===== config.mk =====
export PLATFORM = ihp-sg13g2
export DESIGN_NAME = me_result_collector
export DESIGN_NICKNAME = d
export VERILOG_FILES = /design/src/rtl/me_result_collector.sv
export SDC_FILE = /design/constraint.sdc
export NUM_CORES = 1
export LEC_CHECK = 0
export BUFFER_PORTS_ARGS = -buffer_cell sg13g2_buf_2
export CELL_PAD_IN_SITES_DETAIL_PLACEMENT = 2
export CELL_PAD_IN_SITES_GLOBAL_PLACEMENT = 2
export CORE_AREA = 18 18 245 248
export DETAILED_ROUTE_END_ITERATION = 10
export DIE_AREA = 0 0 263 266
export GPL_ROUTABILITY_DRIVEN = 0
export HOLD_SLACK_MARGIN = 0.05
export PLACE_DENSITY = 0.77
export REMOVE_ABC_BUFFERS = 1
export SYNTH_ARGS = -nofsm -noshare
export SYNTH_HDL_FRONTEND = slang
export SYNTH_SLANG_ARGS = --single-unit

===== constraint.sdc =====
create_clock -name clk -period 1.49 [get_ports clk]
set_input_delay 0.0745 -clock clk [delete_from_list [all_inputs] [get_ports clk]]
set_output_delay 0.0745 -clock clk [all_outputs]
set_load 0.02 [all_outputs]

===== src/rtl/me_result_collector.sv =====
// Buffers motion-estimation results in a small first-word fall-through FIFO and
// tracks a block sequence number, a saturating frame SAD sum and a sticky drop flag.
module me_result_collector #(
  parameter int DEPTH     = 4,
  parameter int MV_OFFSET = 16
) (
  input  logic                     clk,
  input  logic                     rst,
  input  logic                     clr_i,
  input  logic                     data_valid,
  input  logic [13:0]              MSAD,
  input  logic [4:0]               MSAD_row,
  input  logic [4:0]               MSAD_column,
  output logic                     mv_valid,
  input  logic                     mv_ready,
  output logic [5:0]               mv_y,
  output logic [5:0]               mv_x,
  output logic [13:0]              sad_out,
  output logic [15:0]              blk_idx,
  output logic [$clog2(DEPTH):0]   level,
  output logic [19:0]              frame_sad,
  output logic                     overflow
);

  localparam int         AW      = $clog2(DEPTH);
  localparam logic [5:0] OFFSET6 = 6'(MV_OFFSET);

  logic [AW:0]   wr_ptr, rd_ptr;
  logic [AW-1:0] rd_idx;
  logic [15:0]   blk_cnt;
  logic [15:0]   blk_base;
  logic [19:0]   sad_base;
  logic [20:0]   sad_sum;
  logic [19:0]   sad_next;
  logic          full, empty, do_push, do_pop, drop;

  logic [13:0] sad_mem [DEPTH];
  logic [4:0]  row_mem [DEPTH];
  logic [4:0]  col_mem [DEPTH];
  logic [15:0] blk_mem [DEPTH];

  assign level    = wr_ptr - rd_ptr;
  assign full     = (level == (AW+1)'(DEPTH));
  assign empty    = (level == '0);
  assign mv_valid = !empty;
  assign rd_idx   = rd_ptr[AW-1:0];

  // A pop frees a slot in the same edge, so a full FIFO still accepts a push then.
  assign do_pop  = mv_valid & mv_ready;
  assign do_push = data_valid & (!full | do_pop);
  assign drop    = data_valid & full & !do_pop;

  // Clear takes effect before a same-cycle push, so that push starts the new frame.
  assign blk_base = clr_i ? 16'd0 : blk_cnt;
  assign sad_base = clr_i ? 20'd0 : frame_sad;
  assign sad_sum  = {1'b0, sad_base} + 21'(MSAD);
  assign sad_next = sad_sum[20] ? 20'hFFFFF : sad_sum[19:0];

  always_ff @(posedge clk or negedge rst) begin
    if (!rst) begin
      wr_ptr    <= '0;
      rd_ptr    <= '0;
      blk_cnt   <= '0;
      frame_sad <= '0;
      overflow  <= 1'b0;
    end else begin
      if (do_push)
        wr_ptr <= wr_ptr + 1'b1;
      if (do_pop)
        rd_ptr <= rd_ptr + 1'b1;
      blk_cnt   <= do_push ? blk_base + 16'd1 : blk_base;
      frame_sad <= do_push ? sad_next : sad_base;
      overflow  <= (overflow & !clr_i) | drop;
    end
  end

  always_ff @(posedge clk) begin
    if (do_push) begin
      sad_mem[wr_ptr[AW-1:0]] <= MSAD;
      row_mem[wr_ptr[AW-1:0]] <= MSAD_row;
      col_mem[wr_ptr[AW-1:0]] <= MSAD_column;
      blk_mem[wr_ptr[AW-1:0]] <= blk_base;
    end
  end

  // Storage is never reset, so the head is masked to zero whenever the FIFO is empty.
  always_comb begin
    mv_y    = '0;
    mv_x    = '0;
    sad_out = '0;
    blk_idx = '0;
    if (!empty) begin
      mv_y    = {1'b0, row_mem[rd_idx]} - OFFSET6;
      mv_x    = {1'b0, col_mem[rd_idx]} - OFFSET6;
      sad_out = sad_mem[rd_idx];
      blk_idx = blk_mem[rd_idx];
    end
  end

endmodule


; Word level (Yosys, flattened, before mapping)
; Memory sizes are Yosys's and may differ from the RTL's.
; Index checks and enable logic that the tools add are counted.
[totals]
regBits = 43
ramBits = 160
inputBits = 29
output_inout_bits = 67
wordCells = 40
memories = 4
[op_classes]
addsub = 7
n_eq_ne = 1
mux = 11
n_bitwise = 7
reduce_logical = 5
[memory_table]
columns = memory, depth, width, read_ports, rd_clocked_by_memory_dff, write_ports, line_no
row1 = blk_mem, 4, 16, 1, 0, 1, 40  ; logic [15:0] blk_mem [DEPTH];
row2 = sad_mem, 4, 14, 1, 0, 1, 37  ; logic [13:0] sad_mem [DEPTH];
row3 = col_mem, 4, 5, 1, 0, 1, 39  ; logic [4:0] col_mem [DEPTH];
row4 = row_mem, 4, 5, 1, 0, 1, 38  ; logic [4:0] row_mem [DEPTH];
[op_table]
columns = op, n
row1 = 2-to-1 mux 20 bit, 3
row2 = 2-to-1 mux 16 bit, 3
row3 = adder 20 x 14 -> 21 bit, 1
row4 = adder 16 x 1 -> 16 bit (second input constant), 1
row5 = 2-to-1 mux 14 bit, 1
row6 = 2-to-1 mux 6 bit, 2
row7 = subtractor 5 x 5 -> 6 bit (second input constant), 2
row8 = adder 3 x 1 -> 3 bit (second input constant), 2
row9 = AND 1 bit, 5
row10 = zero test 1 bit, 4
row11 = == test 3 bit (second input constant), 1
row12 = zero test 3 bit, 1
row13 = subtractor 3 bit, 1
row14 = 2-to-1 mux 1 bit, 2
row15 = bitwise OR 1 bit, 2

; Depth between registers and ports, before layout
; Gate-level depths: netlist of run 1.
[depth]
depth_word = 8
depth_mapped = 12

; Worst setup path after synthesis of run 1
; OpenSTA, ideal clock, no wires.
[synth_path]
path_kind = register -> register
from = register frame_sad[9]
to = register frame_sad[13]
setup_ps = 127
arrival_ps = 1397
slack_ps = -34
stages_incl_launch_ff = 11
path_buffers = 2
cell_sequence = dfrbpq_1 > buf_4 > nor2b_1 > a22oi_1 > o21ai_1 > and4_1 > a22oi_1 > a21oi_1 > o21ai_1 > buf_8 > o21ai_1
[synth_between]
elab_chain_cells = 4
[synth_rtl]
columns = element, line_no
row1 = "start, declared", 21  ; output logic [19:0] frame_sad,
row2 = "start signal, assigned", 72  ; frame_sad <= do_push ? sad_next : sad_base;
row3 = 2-to-1 mux 20 bit, 55  ; assign sad_base = clr_i ? 20'd0 : frame_sad;
row4 = adder 20 x 14 -> 21 bit, 56  ; assign sad_sum = {1'b0, sad_base} + 21'(MSAD);
row5 = 2-to-1 mux 20 bit, 57  ; assign sad_next = sad_sum[20] ? 20'hFFFFF : sad_sum[19:0];
row6 = 2-to-1 mux 20 bit, 72
; No other way between the ends.
; A chain may end at the register's enable or synchronous reset.

; Worst setup path in the final report of run 1
[layout_path]
from = register frame_sad[7]
to = register frame_sad[13]
; Same word-level chain as after synthesis.

==> flow_metrics.env, run 1 <==
export IMPL_synthesis_area_um2=19400
export IMPL_grt_max_degree=9
export IMPL_htreeDepth=2
export IMPL_period_share_pct=113
export IMPL_final_layout_size_suffix_gt1_share_pct=21.4
export IMPL_critical_path_cell_chain="buf_2, nor2b_1, a22oi_1, o21ai_1, nand3_1, o21ai_1, a21o_2, o21ai_1, buf_2, buf_2, o21ai_1"
export IMPL_die_area_um2=70000
export IMPL_antenna_cells_inserted=0
export IMPL_root_buffer="buf_8"
export IMPL_min_path_type="primary input to flop"
export IMPL_grt_pass1_wl_mm=67.7
export IMPL_grt_pass1_vias=9545
export IMPL_avgSynthCellArea_um2=19.3
export IMPL_critPathSlowestCell="o21ai_1"
export IMPL_cp_common_cell="o21ai_1"
export IMPL_ys_flop_type="dfrbpq_1"
export IMPL_tritoncts="built"
export IMPL_cp_max_fo=6
export IMPL_fin_ws_ps=-197
export IMPL_core_region_area_um2=51400
export IMPL_max_stage_delay_ps=200
export IMPL_r2r_start="frame_sad[7]"
export IMPL_cellPowerDensity_nw_per_um2=990
export IMPL_yosys_area_top_type_share_pct=51.3
export IMPL_status="complete, but fails checks"
export IMPL_wl_per_cell_um=32.6
export IMPL_tightest_slew_ps=316
export IMPL_synth_area_leaders="dfrbpq_1, mux2_1, mux4_1"
export IMPL_drv_fanout=0
export IMPL_holdWs_ps=116
export IMPL_synth_warnings=1
export IMPL_drt_iter0_markers=340
export IMPL_path_clk_slew_ps=30
export IMPL_rows=60
export IMPL_r2r_slack_ps=-200
export IMPL_synthTopCellsByCount="dfrbpq_1, nand2_1, o21ai_1"
export IMPL_cp_start_kind="flop"
export IMPL_hold_violations=0
export IMPL_hp_start="MSAD[2]"
export IMPL_portBuffers=95
export IMPL_overflow=0
export IMPL_ys_ff_latch=203
export IMPL_routed_via_density=5.86
export IMPL_slew_headroom_pct=87.4
export IMPL_clkSinkCount=203
export IMPL_synth_top_area_cell="dfrbpq_1"
export IMPL_cts_buffer_depth=3
export IMPL_layout_nets=1535
export IMPL_ant_nets=0
export IMPL_path_class="flop to flop"
export IMPL_layout_min_cycle_time_ps=1690
export IMPL_post_synth_top_count_cell="dfrbpq_1"
export IMPL_slew_violations=0
export IMPL_ir_drop_uv=12800
export IMPL_start_util_pct=37.7
export IMPL_max_cap_violations=0
export IMPL_grt_usage_pct=8.22
export IMPL_area_growth_pct=38.5
export IMPL_yosysUniqueCellTypes=36
export IMPL_skew_ps=20.1
export IMPL_violations="setup timing"
export IMPL_p_leak_nw=1730
export IMPL_tns_ps=-18010
export IMPL_numCtsBuffers=31
export IMPL_timing_critical_path_from="frame_sad[7]"
export IMPL_arrival_ps=1860
export IMPL_taps=0
export IMPL_setup_viol=231
export IMPL_ios=96
export IMPL_first_pass_iters=4
export IMPL_rsz0062_at_grt="true"
export IMPL_via_count=8825
export IMPL_drc_errors=0
export IMPL_die_x_um=263
export IMPL_endpoint_kind="flop"
export IMPL_synth_cells=1005
export IMPL_yosysSeqAreaShare_pct=51.3
export IMPL_wl_mm=49.1
export IMPL_fmax_ghz=0.593
export IMPL_dpl_hpwl_mm=33.3
export IMPL_critical_path_required_ps=1660
export IMPL_die_h_um=266
export IMPL_clk_latency_ps=320
export IMPL_antenna_found_initial=0
==> power breakdown <==
part	internal (W)	switching, W	total, W
Combinational	0.00658	0.00477	0.0113
Clock	0.00306	0.00169	0.00475
Sequential	0.00974	0.000737	0.0105
Total	0.0194	0.00720	0.0266
==> worst max-delay path, delay by kind of cell (launching register included) <==
kind                   cells  cell delay [ps]
AOI/OAI and AO/OA          6              730
buffers and inverters      3              330
and+or+nand+nor            2              300
DFF                        1              190
==> per-layer routing <==
layer / wire (um) / vias up / track usage, %
Metal5: 21 / - / 0
Metal4: 542 / 2 / 0
Metal3: 19200 / 91 / 12.2
Metal2: 29400 / 4195 / 21.7
Metal1: - / 4537 / -
==> layout make-up <==
class | count | area (um2)
multi-input cells | 694 | 8620
fillers | 2999 | 24500
repair buffers | 399 | 5570
inverters | 17 | 102
flip-flops and latches | 203 | 9960
tie cells | 160 | 1160
clock buffers | 34 | 1430
==> metrics by stage <==
stage                     util (%)  area, um2  cells  setup slack, ps  total power, W
after floorplan                  -      19600   1074            -3010          0.0158
after global placement        43.9      22600   1394            -84.6          0.0187
after detailed placement      43.9      22600   1394             -150          0.0189
after CTS                     48.3      24800   1470            -42.4          0.0244
after global routing          52.3      26900   1507             -274          0.0277
final                         52.3      26900   1507             -197          0.0266
==> logic make-up after synthesis <==
logic type	Yosys count	synth area share, %
flip-flops	203	51.3
other	1	0.0374
multiplexers	127	16.0
buffers and inverters	107	5.34
AND/OR/NAND/NOR	342	14.8
AO/OA/AOI/OAI	178	8.99
XOR/XNOR	47	3.52
==> flip-flops by register name, summed over array words and instances, names as in the netlist, 3 cells and up <==
| register | flops |
|---|---|
| rd_ptr | 3 |
| blk_mem | 64 |
| sad_mem | 56 |
| row_mem | 20 |
| frame_sad | 20 |
| col_mem | 20 |
| wr_ptr | 3 |
| blk_cnt | 16 |
==> layout by cell type, fill, tap and decap left out, types with 5 or more instances in the layout <==
cell type	instances
nand4_1	6
xnor2_1	26
nand2_1	109
buf_16	65
buf_2	112
o21ai_1	118
buf_8	58
buf_1	169
or2_1	5
mux4_1	40
nor2b_1	18
and3_1	7
dfrbpq_1	193
tiehi	160
nand3_1	20
a221oi_1	10
nand2b_1	6
a21oi_1	18
and2_2	7
nor3_1	6
dfrbpq_2	10
nand2_2	25
mux2_1	87
dlygate4sd3_1	13
a21o_1	9
xor2_1	21
inv_1	14
buf_4	16
and2_1	56
nor2_1	48
a21oi_2	7
a22oi_1	14
==> timing repair <==
item                                   4_1_cts  5_1_grt
setup buffers                               29       42
resized for setup                           82      178
endpoints found under the hold margin       49        0
pin swaps                                   28       39
setup endpoints to repair                  216      239
hold buffers                                13        0
==> path summary, 6_finish.rpt <==
kind                                        to  cells past startpoint
max in group asynchronous          blk_cnt[11]                      4
worst max register to register   frame_sad[13]                     11
worst max-delay path             frame_sad[13]                     11
worst min-delay path             sad_mem[3][2]                      3
min in group asynchronous           blk_cnt[1]                      2
worst min register to register  blk_mem[1][10]                      2
Note: power is estimated with default switching activity, not from simulation.
==> run 2, diff against run 1 <==
CORE_AREA = 18 18 227 230   (was 18 18 245 248)
DIE_AREA = 0 0 245 248   (was 0 0 263 266)
MAX_ROUTING_LAYER = Metal4   (was default)
PLACE_DENSITY = 0.86   (was 0.77)
clock period = 2 ns   (was 1.49 ns; I/O delays follow)
==> flow_metrics.env, run 2 (synthesis gave the netlist of run 1 again) <==
export IMPL_ios=96
export IMPL_area_growth_pct=19.1
export IMPL_routed_via_density=5.99
export IMPL_period_share_pct=91.4
export IMPL_ant_nets=0
export IMPL_swShare_pct=27.0
export IMPL_tightest_slew_ps=447
export IMPL_critical_path_required_ps=2180
export IMPL_dpl_hpwl_mm=31.3
export IMPL_drc_errors=0
export IMPL_largest_reg_flops=64
export IMPL_cts_buffer_depth=3
export IMPL_core_region_area_um2=43300
export IMPL_wl_per_cell_um=30.7
export IMPL_grt_usage_pct=12.4
export IMPL_holdWs_ps=73.3
export IMPL_clock_power_share_pct=20.5
export IMPL_grt_pass1_vias=9083
export IMPL_overflow=0
export IMPL_p_leak_nw=1380
export IMPL_cellPowerDensity_nw_per_um2=738
export IMPL_holdPathStages=4
export IMPL_antenna_cells_inserted=0
export IMPL_max_stage_delay_ps=210
export IMPL_critPathSlowestCell="dfrbpq_1"
export IMPL_htreeDepth=2
export IMPL_reg2reg_depth=11
export IMPL_use_metal4_pct=0
export IMPL_root_buffer="buf_8"
export IMPL_slew_violations=0
export IMPL_taps=0
export IMPL_intPower_w=0.0124
export IMPL_endpoint_kind="flop"
export IMPL_p_switching_w=0.00460
export IMPL_slew_headroom_pct=82.2
export IMPL_fmax_ghz=0.547
export IMPL_p_total_w=0.0170
export IMPL_arrival_ps=2010
export IMPL_setup_viol=0
export IMPL_final_common_cell="dfrbpq_1"
export IMPL_layout_min_cycle_time_ps=1830
export IMPL_max_cap_violations=0
export IMPL_r2r_slack_ps=170
export IMPL_clkSinkCount=203
export IMPL_start_util_pct=44.8
export IMPL_skew_ps=9.35
export IMPL_die_h_um=248
export IMPL_grt_max_degree=9
export IMPL_path_clk_slew_ps=30
export IMPL_grt_pass1_wl_mm=64.9
export IMPL_die_area_um2=60800
export IMPL_hold_violations=0
export IMPL_layout_nets=1365
export IMPL_critical_path_cell_chain="buf_1, xor2_1, nor2_1, nand2b_1, o21ai_1, nor2_1, nand2_1, buf_4, buf_1, buf_4, mux2_1"
export IMPL_path_class="flop to flop"
export IMPL_clk_latency_ps=300
export IMPL_first_pass_iters=4
export IMPL_rows=55
export IMPL_antenna_found_initial=0
export IMPL_cp_start_kind="flop"
export IMPL_p_comb_share_pct=33.8
export IMPL_via_count=8004
export IMPL_use_metal2_pct=23.8
export IMPL_sequentialPowerShare_pct=45.7
export IMPL_cp_max_fo=8
export IMPL_drt_iter0_markers=348
export IMPL_portBuffers=95
export IMPL_grtUsagemetal3_pct=13.0
export IMPL_mostFrequentLayoutCells="dfrbpq_1, tiehi, nand2_1, o21ai_1, buf_2"
export IMPL_tritoncts="built"
export IMPL_status="complete, no violations"
export IMPL_final_layout_size_suffix_gt1_share_pct=12.3
export IMPL_min_path_type="primary input to flop"
export IMPL_rsz0062_at_grt="true"
export IMPL_numCtsBuffers=31
export IMPL_ir_drop_uv=16000
export IMPL_drv_fanout=0
export IMPL_wl_mm=41.0
export IMPL_die_x_um=245
export IMPL_busiest_layer="Metal2"
## run 2: layout make-up
| cell class | instances | area, um2 |
|---|---|---|
| tie cells | 160 | 1160 |
| repair buffers | 229 | 2040 |
| inverters | 17 | 94.3 |
| clock buffers | 34 | 1430 |
| flip-flops and latches | 203 | 9940 |
| fillers | 2576 | 20200 |
| multi-input cells | 694 | 8400 |
## run 2: worst paths after layout
kind	start	to
max	rd_ptr[1]	col_mem[2][3]
min	data_valid	overflow
max reg2reg	rd_ptr[1]	col_mem[2][3]
min reg2reg	sad_mem[1][8]	sad_mem[1][8]
max in group asynchronous	rst	wr_ptr[1]
min in group asynchronous	rst	frame_sad[14]
## run 2: critical path: cells and delay by family (launching register included)
family	cells	cell delay (ps)
DFF	1	210
muxes	1	170
and+or+nand+nor	4	400
xor gates and xnor gates	1	130
buffers and inverters	4	600
AOI/OAI and AO/OA	1	210
## run 2: timing repair
| action | 4_1_cts | 5_1_grt |
|---|---|---|
| pin swaps | 0 | 2 |
| hold buffers | 13 | 0 |
| endpoints found under the hold margin | 48 | 0 |
| gates resized for setup | 2 | 10 |
| setup buffers | 0 | 2 |
| endpoints found under the setup margin | 16 | 50 |
## run 2: power by group through the flow
| stage | Sequential [W] | Combinational (W) | Clock, W |
|---|---|---|---|
| after floorplan | 0.00794 | 0.00383 | 0 |
| after global placement | 0.00779 | 0.00563 | 0 |
| after detailed placement | 0.00784 | 0.00575 | 0 |
| after CTS | 0.00780 | 0.00582 | 0.00352 |
| after global routing | 0.00790 | 0.00630 | 0.00366 |
| final | 0.00778 | 0.00576 | 0.00349 |
## run 2: per-stage QoR
| step | setup WS [ps] | TNS [ps] | std cells | cell area, um2 | utilization (%) |
|---|---|---|---|---|---|
| after floorplan | -2500 | -416750 | 1074 | 19600 | - |
| after global placement | 182 | 0 | 1288 | 21400 | 49.4 |
| after detailed placement | 119 | 0 | 1288 | 21400 | 49.4 |
| after CTS | 29.3 | 0 | 1335 | 23000 | 53.2 |
| after global routing | -28.2 | -132 | 1337 | 23100 | 53.3 |
| final | 173 | 0 | 1337 | 23100 | 53.3 |
## run 2: routing by layer
layer	wire length [um]	vias up	share of wire [%]
Metal5	0	-	0
Metal4	406	0	0.99
Metal3	16500	68	40
Metal2	24100	3748	59
Metal1	-	4188	-
==> run 3, diff against run 2 <==
ABC_AREA = 1   (was default)
CORE_AREA = 18 18 225 228   (was 18 18 227 230)
DIE_AREA = 0 0 243 246   (was 0 0 245 248)
==> flow_metrics.env, run 3 <==
export IMPL_drt_iter0_markers=357
export IMPL_slew_headroom_pct=87.6
export IMPL_tritoncts="built"
export IMPL_mostFrequentLayoutCells="dfrbpq_1, nor2_1, tiehi, nand2_1, a21oi_1"
export IMPL_htreeDepth=2
export IMPL_p_comb_share_pct=34.4
export IMPL_core_region_area_um2=42900
export IMPL_post_place_cells=1423
export IMPL_routed_via_density=5.69
export IMPL_dpl_hpwl_mm=31.3
export IMPL_holdWs_ps=70.4
export IMPL_period_share_pct=98.1
export IMPL_first_pass_iters=4
export IMPL_wl_metal3_mm=17.5
export IMPL_p_switching_w=0.00558
export IMPL_clk_latency_ps=310
export IMPL_cp_max_fo=4
export IMPL_grt_max_degree=9
export IMPL_status="complete, no violations"
export IMPL_p_total_w=0.0176
export IMPL_grt_usage_pct=12.9
export IMPL_fmax_ghz=0.510
export IMPL_swShare_pct=31.7
export IMPL_cellPowerDensity_nw_per_um2=792
export IMPL_endpoint_kind="flop"
export IMPL_taps=0
export IMPL_path_class="flop to flop"
export IMPL_ys_ff_latch=203
export IMPL_multi_input_area_um2=6730
export IMPL_largest_reg_flops=64
export IMPL_layout_min_cycle_time_ps=1960
export IMPL_arrival_ps=2150
export IMPL_intPower_w=0.0120
export IMPL_hold_violations=0
export IMPL_synth_top_area_cell="dfrbpq_1"
export IMPL_cts_buffer_depth=3
export IMPL_synthesis_area_um2=17800
export IMPL_clock_power_share_pct=19.8
export IMPL_synthTopCellsByCount="dfrbpq_1, nor2_1, nand2_1"
export IMPL_rsz0062_at_grt="true"
export IMPL_skew_ps=8.84
export IMPL_die_area_um2=59800
export IMPL_die_h_um=246
export IMPL_die_x_um=243
export IMPL_tightest_slew_ps=310
export IMPL_max_cap_violations=0
export IMPL_area_growth_pct=25.0
export IMPL_pre_cts_slack_ps=-61.2
export IMPL_via_count=8460
export IMPL_ir_drop_uv=17500
export IMPL_final_common_cell="dfrbpq_1"
export IMPL_area_sequential_um2=9950
export IMPL_overflow=0
export IMPL_wl_metal2_mm=25.2
export IMPL_yosysUniqueCellTypes=29
export IMPL_portBuffers=95
export IMPL_fin_util_pct=51.8
export IMPL_fillCellCount=2708
export IMPL_layout_nets=1515
export IMPL_root_buffer="buf_8"
export IMPL_post_synth_top_count_cell="dfrbpq_1"
export IMPL_final_layout_size_suffix_gt1_share_pct=13.9
export IMPL_start_util_pct=41.5
export IMPL_yosys_area_top_type_share_pct=55.9
export IMPL_synth_cells=1114
export IMPL_wl_per_cell_um=29.0
export IMPL_drv_fanout=0
export IMPL_antenna_cells_inserted=0
export IMPL_critical_path_required_ps=2190
export IMPL_grt_pass1_vias=9428
export IMPL_antenna_found_initial=0
export IMPL_ant_nets=0
export IMPL_yosysSeqAreaShare_pct=55.9
export IMPL_synth_area_leaders="dfrbpq_1, nor2_1, a21oi_1"
export IMPL_fin_ws_ps=37.8
export IMPL_sequentialPowerShare_pct=45.7
export IMPL_setup_viol=0
export IMPL_path_clk_slew_ps=30
export IMPL_min_path_type="primary input to flop"
export IMPL_clkSinkCount=203
export IMPL_numCtsBuffers=31
export IMPL_ys_flop_type="dfrbpq_1"
export IMPL_drc_errors=0
export IMPL_grt_pass1_wl_mm=66.8
export IMPL_slew_violations=0
export IMPL_synth_warnings=1
export IMPL_instances_no_fill=1487
export IMPL_wl_mm=43.2
export IMPL_avgSynthCellArea_um2=16.0
export IMPL_p_leak_nw=1390
export IMPL_rows=55
export IMPL_ios=96
export IMPL_wl_metal4_um=507
export IMPL_cp_start_kind="flop"
-- run 3: cell types whose count changed after synthesis, sizes merged, moves of 10 or more --
cell	change
nand2	+27
and2	-61
nor2	+116
buf	-19
mux2	-65
a221oi	+29
xor2	-11
inv	+93
a21o	-10
a22oi	-11
a21oi	+110
mux4	-40
-- run 3: layer usage --
layer / global-route usage, % / vias to the layer above / share of wire [%]
Metal5: - / - / 0
Metal4: 0 / 0 / 1.2
Metal3: 13.9 / 67 / 40
Metal2: 24.5 / 3974 / 58
Metal1: - / 4419 / -
-- run 3: final timing paths --
check                         startpoint             end  slack [ps]  depth (start not counted)
setup / recovery               rd_ptr[1]     blk_cnt[15]          40                         15
hold / removal                  MSAD[10]  sad_mem[0][10]          70                          3
setup reg to reg               rd_ptr[1]     blk_cnt[15]          40                         15
hold reg to reg            blk_mem[3][1]   blk_mem[3][1]         290                          2
max in group asynchronous            rst   frame_sad[17]        1000                          4
min in group asynchronous            rst   frame_sad[11]         400                          2
-- run 3: metrics by stage --
step                      setup TNS [ps]  cell area, um2
after floorplan                  -401590           18400
after global placement                 0           20300
after detailed placement            -457           20300
after CTS                              0           22000
after global routing                -615           22200
final                                  0           22200
-- run 3: cell type report --
cell class	instances	share of cell area (%)
tie cells	160	5.22
clock buffers	34	6.45
multi-input cells	729	30.3
repair buffers	251	10.6
inverters	110	2.73
flip-flops and latches	203	44.7
-- run 3: worst max-delay path, stage by stage (launching register included) --
cell and delay [ps]:
dfrbpq_1 240, xor2_1 200, nor2_1 80, a21oi_2 70
xnor2_1 130, inv_2 50, nand3_1 60, nand4_1 150
nor3_2 200, nand2_2 100, nor2b_2 90, nand2_2 90
nor3_2 160, nand3_1 120, nand2_1 60, nand2_1 50
-- run 3: timing repair --
| item | 4_1_cts | 5_1_grt |
|---|---|---|
| setup endpoints to repair | 29 | 162 |
| setup buffers | 0 | 15 |
| hold buffers | 15 | 0 |
| hold endpoints to repair | 51 | 0 |
| pin swaps | 1 | 13 |
| gates resized for setup | 14 | 36 |
-- run 3: power by group through the flow --
stage | combinational [W] | sequential, W | clock [W]
finish | 0.00606 | 0.00805 | 0.00349
global route | 0.00680 | 0.00816 | 0.00369
CTS | 0.00599 | 0.00804 | 0.00354
detailed placement | 0.00583 | 0.00807 | 0
global placement | 0.00561 | 0.00802 | 0
floorplan | 0.00322 | 0.00806 | 0
-- run 3: cells by family after synthesis --
logic type	Yosys count	share of synthesized area, %
flip-flops	203	55.9
multiplexers	22	2.24
AO/OA/AOI/OAI	289	16.0
XOR/XNOR	34	2.77
other	1	0.0408
AND/OR/NAND/NOR	384	16.6
buffers and inverters	181	6.49
